## src/rtl/fifo_thresh.sv

```systemverilog
// fifo_thresh: single-clock FIFO with programmable almost-full/almost-empty
// thresholds. Full/empty come from an occupancy counter rather than a
// pointer comparison. The read port is registered with one cycle of latency.
//
// Optional build macro FIFO_STICKY_ERR_EN:
//   defined   -> overflow/underflow latch high until reset
//   undefined -> overflow/underflow pulse for one cycle after the bad request
module fifo_thresh #(
    parameter int DATA_WIDTH       = 10,
    parameter int ADDR_WIDTH       = 3,
    parameter int ALMOST_FULL_LVL  = 6,
    parameter int ALMOST_EMPTY_LVL = 2
) (
    input  logic                  clk,
    input  logic                  reset,
    input  logic                  push,
    input  logic [DATA_WIDTH-1:0] data_in,
    input  logic                  pop,
    output logic [DATA_WIDTH-1:0] data_out,
    output logic                  valid_out,
    output logic                  fifo_empty,
    output logic                  fifo_full,
    output logic                  almost_full,
    output logic                  almost_empty,
    output logic [ADDR_WIDTH:0]   occupancy,
    output logic                  overflow,
    output logic                  underflow
);

    localparam int                DEPTH    = 1 << ADDR_WIDTH;
    localparam logic [ADDR_WIDTH:0] OCC_FULL = {1'b1, {ADDR_WIDTH{1'b0}}};

    logic [DATA_WIDTH-1:0] mem [DEPTH];
    logic [ADDR_WIDTH-1:0] wr_ptr;
    logic [ADDR_WIDTH-1:0] rd_ptr;

    logic is_empty;
    logic is_full;
    logic do_push;
    logic do_pop;
    logic ovf_event;
    logic unf_event;

    // Acceptance decisions use only registered occupancy, so a pop never
    // reads through a same-cycle push into an empty FIFO. A full FIFO may
    // still take a push when a pop frees a slot in the same cycle.
    assign is_empty  = (occupancy == '0);
    assign is_full   = (occupancy == OCC_FULL);
    assign do_pop    = pop && !is_empty;
    assign do_push   = push && (!is_full || do_pop);
    assign ovf_event = push && !do_push;
    assign unf_event = pop && is_empty;

    // Status flags are pure decodes of the occupancy register.
    assign fifo_empty   = is_empty;
    assign fifo_full    = is_full;
    assign almost_full  = (int'(occupancy) >= ALMOST_FULL_LVL);
    assign almost_empty = (int'(occupancy) <= ALMOST_EMPTY_LVL);

    // Storage array: written on accepted pushes only and never cleared.
    always_ff @(posedge clk) begin
        if (reset && do_push) begin
            mem[wr_ptr] <= data_in;
        end
    end

    // Pointers wrap naturally at the depth; occupancy tracks net push/pop.
    always_ff @(posedge clk) begin
        if (!reset) begin
            wr_ptr    <= '0;
            rd_ptr    <= '0;
            occupancy <= '0;
        end else begin
            if (do_push) begin
                wr_ptr <= wr_ptr + 1'b1;
            end
            if (do_pop) begin
                rd_ptr <= rd_ptr + 1'b1;
            end
            case ({do_push, do_pop})
                2'b10:   occupancy <= occupancy + 1'b1;
                2'b01:   occupancy <= occupancy - 1'b1;
                default: occupancy <= occupancy;
            endcase
        end
    end

    // Registered read port: data_out holds its value between accepted pops.
    always_ff @(posedge clk) begin
        if (!reset) begin
            data_out  <= '0;
            valid_out <= 1'b0;
        end else begin
            valid_out <= do_pop;
            if (do_pop) begin
                data_out <= mem[rd_ptr];
            end
        end
    end

    // Error reporting for rejected requests, either sticky or as pulses.
    always_ff @(posedge clk) begin
        if (!reset) begin
            overflow  <= 1'b0;
            underflow <= 1'b0;
        end else begin
`ifdef FIFO_STICKY_ERR_EN
            overflow  <= overflow  | ovf_event;
            underflow <= underflow | unf_event;
`else
            overflow  <= ovf_event;
            underflow <= unf_event;
`endif
        end
    end

endmodule

```

## config.mk

```make
export PLATFORM = asap7
export DESIGN_NAME = fifo_thresh
export DESIGN_NICKNAME = d
export VERILOG_FILES = /design/src/rtl/fifo_thresh.sv
export SDC_FILE = /design/constraint.sdc
export NUM_CORES = 1
export LEC_CHECK = 0
export BUFFER_PORTS_ARGS = -buffer_cell BUFx2_ASAP7_75t_R
export CORE_ASPECT_RATIO = 1.1
export CORE_UTILIZATION = 50
export CORNER = WC
export DETAILED_ROUTE_END_ITERATION = 7
export GPL_TIMING_DRIVEN = 0
export PLACE_DENSITY = 0.69
export REMOVE_ABC_BUFFERS = 1
export SLEW_MARGIN = 20
export SYNTH_ARGS = -nofsm -noshare
export SYNTH_HDL_FRONTEND = slang
export SYNTH_SLANG_ARGS = --single-unit
```

## constraint.sdc

```tcl
# times in ps, capacitances in fF
create_clock -name clk -period 840 [get_ports clk]
set_clock_uncertainty 20 [all_clocks]
set_input_delay 84 -clock clk [delete_from_list [all_inputs] [get_ports clk]]
set_output_delay 84 -clock clk [all_outputs]
set_load 1 [all_outputs]
```

## Yosys cells after proc, flatten, opt, wreduce, memory -nomap -nowiden

Memory sizes are Yosys's and may differ from the RTL's. A register that Yosys moved wholly into a read port is not among the register bits.
Index checks and enable logic that the tools add are counted.
W data, S select, Z words.

- Word-level logic and storage cells: 31
- Bits in read-only memories: 0
- Memory bits (writable): 80
- Memories kept: 1
- Bits in latches: 0
- Input port bits: 14
- Bits in registers: 13

- $add $sub $neg: 4
- Reductions and logical operators: 12
- Bitwise logic cells: 0
- Shift-type cells: 0
- Equality and inequality tests: 3
- $lt $le $gt $ge: 2
- $mul: 0
- Divide/modulo/power cells: 0
- Multiplexer cells: 3

Memory list:

| memory | words | width | read ports | clocked after Yosys merged registers in | write ports | line | RTL |
|---|---|---|---|---|---|---|---|
| mem | 8 | 10 | 1 | 1 | 1 | 33 | `logic [DATA_WIDTH-1:0] mem [DEPTH];` |

Operators with widths:

| kind | count |
|---|---|
| $pmux W4 S2 | 1 |
| $add A3 B1 Y3 const B | 2 |
| $logic_and A1 B1 Y1 | 5 |
| $add A4 B1 Y4 const B | 1 |
| $eq A4 B4 Y1 const B | 1 |
| $ge A4 B3 Y1 const B | 1 |
| $le A4 B2 Y1 const B | 1 |
| $logic_not A1 Y1 | 4 |
| $logic_not A4 Y1 | 1 |
| $sub A4 B1 Y4 const B | 1 |
| $eq A2 B1 Y1 const B | 1 |
| $eq A2 B2 Y1 const B | 1 |
| $mux W1 | 2 |
| $reduce_bool A2 Y1 | 1 |
| $logic_or A1 B1 Y1 | 1 |

## Depth between registers and ports, before layout

Gate-level depths: netlist of the first run.

- Word-level depth: 8
- Gate-level depth with buffers: 9

## Worst setup path after synthesis of the first run

Ideal clock, no wire load.

- Kind: reg2reg
- From: reg occupancy[1]
- To: reg occupancy[2]
- Stages on the path, launching flop included: 9
- Setup slack: 353.8 ps
- Library setup time: 9.2 ps
- Arrival time: 457.0 ps
- Required time: 810.8 ps
- Path through: DFFHQNx1 NAND3x2 OA211x2 BUFx2 FAx1 INVx1 OR4x1 OA211x2 AO21x1

- Cells in the longest elaborated chain, start to end: 7
- Elaborated cells on any way between the ends: 13
- Those cells by class: add/sub: 2; eq/ne: 3; mux: 1; reduce/logical: 7

Ends and longest elaborated chain:

| item | line | RTL |
|---|---|---|
| start, declared | 25 | `output logic [ADDR_WIDTH:0] occupancy,` |
| start signal, assigned | 81 | `2'b10: occupancy <= occupancy + 1'b1;` |
| start signal, assigned | 82 | `2'b01: occupancy <= occupancy - 1'b1;` |
| start signal, assigned | 83 | `default: occupancy <= occupancy;` |
| $logic_not A4 Y1 | 47 | `assign is_empty = (occupancy == '0);` |
| $logic_not A1 Y1 | 49 | `assign do_pop = pop && !is_empty;` |
| $logic_and A1 B1 Y1 | 49 |  |
| $logic_or A1 B1 Y1 | 50 | `assign do_push = push && (!is_full \|\| do_pop);` |
| $logic_and A1 B1 Y1 | 50 |  |
| $eq A2 B1 Y1 / $eq A2 B2 Y1 (equally long branches) | 80 | `case ({do_push, do_pop})` |
| $pmux W4 S2 / $reduce_bool A2 Y1 (equally long branches) | n/a |  |

Several ways; a longest one is shown, not always the timed one.
A chain may end at the register's enable or synchronous reset.

==> results.toml, run 1 <==
[global_route]
grt_pass1_vias = 4638
grt_pass1_wl_mm = 2.23
grt_max_degree = 35
grt.overflow.total = 0
grtUsageTotal = 0.0905

[power_and_ir_drop]
seq_power_share = 0.457
leakagePower_nw = 979
p_int_w = 0.000243
clkPwrFrac = 0.174
p_sw_w = 0.000114
powerDensity_nw_per_um2 = 4670
p_comb_frac = 0.369
peakVddDrop_mv = 1.05
swShare = 0.319

[timing]
worst-slew-pin-transition_ps = 215
setup_viol = 0
period_share = 0.640
finalMaxSlewViolations = 0
setup_tns_ps = 0
fin_ws_ps = 303
post-route-min-period_ps = 537
final_hold_viol_count = 0
fmax_mhz = 1860
slew-limit-headroom = 0.329
rsz0062_at_grt = "no"

[detailed_routing]
drc = 0
drt_iter0_markers = 144
ant_nets = 0
routed_via_density = 7.09
route.vias.total = 4956
routedWlPerCell_um = 2.02
finalWirelength_mm = 1.41
firstDrtPassIters = 4

[floorplan]
die_y_um = 14.6
io_pins = 35
die_w_um = 13.5
rows = 46
core_um2 = 142
start_util = 0.510
die_area_um2 = 197

[status]
status = "completed"

[clocking]
postCtsSetupRepairBufs = 0
numCtsBuffers = 9
cts-resized-gates = 0
htree_levels = 3
cts_buffer_depth = 2
cts_tree = "done"
path_clk_slew_ps = 46
cts_num_sinks = 103
cts-root-buf = "BUFx4"
clk_latency_ps = 97

[setup_path]
r2r_slack_ps = 303
setup.worst_path.start_class = "flip-flop"
crit_fanout = 20
cp_data_arrival_time_ps = 612
critPathRequiredTime_ps = 914
crit_type = "reg2reg"
rr_worst_depth = 6
r2r_end = "data_out[1]$_SDFFE_PN0P_"
r2r-start = "rd_ptr[1]$_SDFFE_PN0P_"
endpoint_kind = "flip-flop"

[finish]
diodes = 0
syn_to_final_growth_pct = 6.26
nFillCells = 775
final_nets = 617
drive_above_1_share = 0.265
final-seq-area_um2 = 30.1
multi_input_area_um2 = 33.3

[synthesis]
yosysWarnings = 1
syn_area_per_cell_um2 = 0.121
synth_common_cells = "DFFHQNx1 (103), INVx1 (95), AND3x1 (79), AO21x1 (62)"
synth_area_leader_cell = "DFFHQNx1"
yosysUniqueCellTypes = 32
async_flop_share = 0
synth_top_area_frac = 0.416
yosys-top-cells-area = "DFFHQNx1 (42%), AND3x1 (9.6%), AO21x1 (7.5%), OA211x2 (7.4%), INVx1 (5.8%)"
seq_area_frac_synth = 0.416
yosysMostFrequentCell = "DFFHQNx1"
synthesis.area_um2 = 72.2
synth_seq_cells = 103
syn_inst = 595
synth-main-ff-cell = "DFFHQNx1"

[placed_design]
dpl.hpwl_um = 924
place.gp.congestion = 0.526
dp_slack_ps = 305
port_buffers = 34

[worst_hold_path]
min-delay-start = "data_in[5]"
hold_end = "mem[0][5]$_DFFE_PP_"
holdCritPathClass = "in2reg"
hold-path-cell-count = 2

[job]
drv_cap = 0
[cells in the final DEF, fill, tap and decap left out, types with 2 or more instances in the layout]
master,netlist,layout
OA211x2,46,46
AO21x1,62,62
AO21x2,20,20
NOR2x1,13,13
AOI21x1,4,4
BUFx4,0,9
OA21x2,5,5
BUFx2,30,37
AND3x1,79,79
BUFx4f,4,4
NAND2x1,46,46
OR4x1,3,3
OAI21x1,4,4
DFFHQNx1,103,102
INVx1,95,95
AO32x1,10,10
BUFx12f,0,2
BUFx3,12,3
OR3x1,22,22
BUFx6f,7,5
AND4x1,3,3
NAND2x2,2,2
AND2x2,14,14
[registers in the layout, summed over array words and instances, names as in the netlist]
name	cells
underflow	1
wr_ptr	3
rd_ptr	3
valid_out	1
mem	80
data_out	10
occupancy	4
overflow	1
[power groups by stage]
stage               Combinational (W)  Sequential [W]  Clock (W)
floorplan                    0.000105        0.000177          0
global placement             0.000127        0.000181          0
detailed placement           0.000132        0.000169          0
CTS                          0.000133        0.000164  0.0000628
global route                 0.000139        0.000165  0.0000660
finish                       0.000132        0.000164  0.0000623
[through the flow]
| step | hold slack, ps | instance area [µm²] | cells | util | power, W |
|---|---|---|---|---|---|
| floorplan | 66.9 | 67.5 | 542 | - | 0.000281 |
| global placement | 76.0 | 72.7 | 668 | 0.513 | 0.000308 |
| detailed placement | 76.4 | 74.6 | 680 | 0.527 | 0.000301 |
| CTS | 5.79 | 76.5 | 697 | 0.541 | 0.000359 |
| global route | 2.37 | 76.7 | 699 | 0.542 | 0.000370 |
| finish | 8.02 | 76.7 | 699 | 0.542 | 0.000358 |
[worst max-delay path, cell delays in order (launching register included)]
cell and delay, ps:
DFFHQNx1 131, BUFx3 60, BUFx3 42, INVx1 77, OA211x2 100, OR3x1 51, AO32x1 49
[worst max path at each step]
stage	from	end	depth (start not counted)
floorplan	rd_ptr[0]$_SDFFE_PN0P_	data_out[0]$_SDFFE_PN0P_	3
global placement	rd_ptr[0]$_SDFFE_PN0P_	data_out[7]$_SDFFE_PN0P_	3
detailed placement	rd_ptr[1]$_SDFFE_PN0P_	data_out[3]$_SDFFE_PN0P_	6
CTS	rd_ptr[1]$_SDFFE_PN0P_	data_out[8]$_SDFFE_PN0P_	6
global route	rd_ptr[1]$_SDFFE_PN0P_	data_out[2]$_SDFFE_PN0P_	6
finish	rd_ptr[1]$_SDFFE_PN0P_	data_out[1]$_SDFFE_PN0P_	6
[final cells by class]
cell class              instances  area share
repair buffers                 49      0.0606
clock buffers                  13      0.0180
inverters                      96      0.0549
flip-flops and latches        103       0.392
multi-input cells             343       0.433
clock inverters                 3     0.00646
well taps                      92      0.0350
[logic make-up (layout without fill, tap and decap cells)]
group           count (synthesis)  after routing  share of synthesized area
simple gates                  188            188                      0.236
compound gates                152            152                      0.217
buf+inv                       149            161                      0.124
flops                         103            103                      0.416
xor+xnor                        2              2                    0.00444
fa+ha+maj                       1              1                    0.00283
[routing by layer]
layer,vias to the layer above,wire [µm],global-route usage
M7,-,0,0
M5,0,40,0.0315
M1,1989,-,-
M6,0,0,0
M2,2696,574,0.209
M3,237,686,0.184
M4,34,108,0.0147
[timing repair]
item	CTS	global route
hold buffers	1	0
endpoints found under the setup margin	0	0
endpoints found under the hold margin	1	0
Note: power is estimated with default switching activity, not from simulation.
==> run 2: changes to the inputs <==
PLACE_DENSITY = 0.71   (was 0.69)
clock period = 460 ps   (was 840 ps; I/O delays follow)
==> results.toml, run 2 (synthesis gave the netlist of run 1 again) <==
[status]
status = "completed"

[setup_path]
setup.worst_path.start_class = "flip-flop"
slowest_stage = "DFFHQNx1"
cp_data_arrival_time_ps = 526
rr_worst_depth = 7
critPathRequiredTime_ps = 536
crit_fanout = 6
cp_common_cell = "OA211x2"
r2r_slack_ps = 9
cp_cell_sequence = "NAND3x2 > OA211x2 > FAx1 > INVx1 > OR4x1 > OA211x2 > AO21x1"
max_stage_delay_ps = 106
r2r_end = "occupancy[2]$_SDFFE_PN0P_"
r2r-start = "occupancy[1]$_SDFFE_PN0P_"
endpoint_kind = "flip-flop"
crit_type = "reg2reg"

[timing]
period_share = 0.979
fin_hold_ws_ps = 9.49
fmax_mhz = 2220
worst-slew-pin-transition_ps = 177
finalMaxSlewViolations = 0
final_hold_viol_count = 0
rsz0062_at_grt = "yes"
post-route-min-period_ps = 451
slew-limit-headroom = 0.446
fin_ws_ps = 9.45
setup_viol = 0

[floorplan]
rows = 46
start_util = 0.510
die_area_um2 = 197
core_um2 = 142
die_w_um = 13.5
io_pins = 35
die_y_um = 14.6

[finish]
final_nets = 653
reg_top3 = "mem x80, data_out x10, occupancy x4"
top_register = "mem"
syn_to_final_growth_pct = 10.5
diodes = 0
final_common_cell = "DFFHQNx1"
largest_reg_flops = 80
drive_above_1_share = 0.323
layout_common_cells = "DFFHQNx1 (100), INVx1 (94), BUFx2 (78)"

[power_and_ir_drop]
powerDensity_nw_per_um2 = 8630
peakVddDrop_mv = 2.20
swShare = 0.311
seq_power_share = 0.424
leakagePower_nw = 1030
p_sw_w = 0.000214
p_comb_frac = 0.391
clkPwrFrac = 0.185
p_int_w = 0.000474

[detailed_routing]
route.vias.total = 5262
routed_via_density = 7.16
route.m4.wl_um = 123
drt_iter0_markers = 112
wl_m2_um = 608
routedWlPerCell_um = 2.02
ant_nets = 0
finalWirelength_mm = 1.49
firstDrtPassIters = 4
wl_m3_um = 723
drc = 0

[clocking]
cts-root-buf = "BUFx4"
path_clk_slew_ps = 45
htree_levels = 3
numCtsBuffers = 9
cts_num_sinks = 103
cts_tree = "done"
cts_buffer_depth = 2
clk_latency_ps = 97

[job]
drv_cap = 0

[worst_hold_path]
hold_end = "underflow$_SDFF_PN0_"
min-delay-start = "pop"
hold-path-cell-count = 4
holdCritPathClass = "in2reg"

[global_route]
grt_pass1_vias = 4491
grt.overflow.total = 0
grtUsageTotal = 0.0903
grt_pass1_wl_mm = 2.24
grt_max_degree = 35

[placed_design]
port_buffers = 34
place.gp.congestion = 0.536
dp_slack_ps = -115
dpl.hpwl_um = 880
==> run 2: cell types whose count changed in the layout (fill, tap and decap cells not counted), sizes merged <==
| cell | delta |
|---|---|
| INV | -1 |
| CKINVDC | -1 |
| BUF | +37 |
| OA211 | +1 |
==> run 2: critical path: cells and delay by family, from the launching register on <==
kind / cells / cell delay (ps)
compound gates: 3 / 157
simple gates: 2 / 101
flops: 1 / 106
fa+ha+maj: 1 / 37
buf+inv: 1 / 28
==> run 2: how the worst max path moves through the flow <==
stage                                   start                        end  slack (ps)  cells after the start
floorplan              rd_ptr[0]$_SDFFE_PN0P_   data_out[0]$_SDFFE_PN0P_        -249                      3
global placement       rd_ptr[0]$_SDFFE_PN0P_   data_out[7]$_SDFFE_PN0P_        -370                      3
detailed placement     rd_ptr[1]$_SDFFE_PN0P_   data_out[2]$_SDFFE_PN0P_        -115                      4
CTS                 occupancy[1]$_SDFFE_PN0P_  occupancy[2]$_SDFFE_PN0P_         0.6                      7
global route        occupancy[1]$_SDFFE_PN0P_  occupancy[2]$_SDFFE_PN0P_          -2                      7
finish              occupancy[1]$_SDFFE_PN0P_  occupancy[2]$_SDFFE_PN0P_           9                      7
==> run 2: final cells by class <==
type / count / area [µm²]
fillers: 758 / 61.7
multi-input cells: 344 / 33.7
flip-flops and latches: 103 / 30.1
repair buffers: 84 / 7.16
inverters: 96 / 4.23
well taps: 92 / 2.68
clock buffers: 15 / 1.90
clock inverters: 1 / 0.0729
==> run 2: power groups by stage <==
stage,logic (W),clock network (W),registers (W)
floorplan,0.000191,0,0.000323
global placement,0.000208,0,0.000322
detailed placement,0.000238,0,0.000310
CTS,0.000251,0.000128,0.000298
global route,0.000282,0.000134,0.000294
finish,0.000269,0.000127,0.000292
==> run 2: routing by layer <==
metal  share of wire  GRT usage  vias up
M7                 0          0        -
M6                 0          0        0
M5             0.021     0.0274        0
M4             0.083     0.0145       29
M3              0.49      0.178      275
M2              0.41      0.219     2894
M1                 -          -     2064
==> run 2: metrics by stage <==
step            util  TNS [ps]  instance area [µm²]  total power, W  std cells
2_1_floorplan      -     -3624                 67.5        0.000513        542
3_3_place_gp   0.513    -10000                 72.7        0.000530        668
3_5_place_dp   0.522     -5757                 73.9        0.000548        673
4_1_cts        0.555         0                 78.6        0.000677        721
5_1_grt        0.564     -2.16                 79.8        0.000710        735
6_report       0.564         0                 79.8        0.000689        735
==> run 2: timing repair <==
| item | CTS | global route |
|---|---|---|
| setup buffers | 7 | 11 |
| pin swaps | 4 | 3 |
| setup endpoints to repair | 80 | 39 |
| gates cloned | 0 | 1 |
| gates resized for setup | 10 | 1 |
| endpoints found under the hold margin | 83 | 0 |
| hold buffers | 25 | 0 |
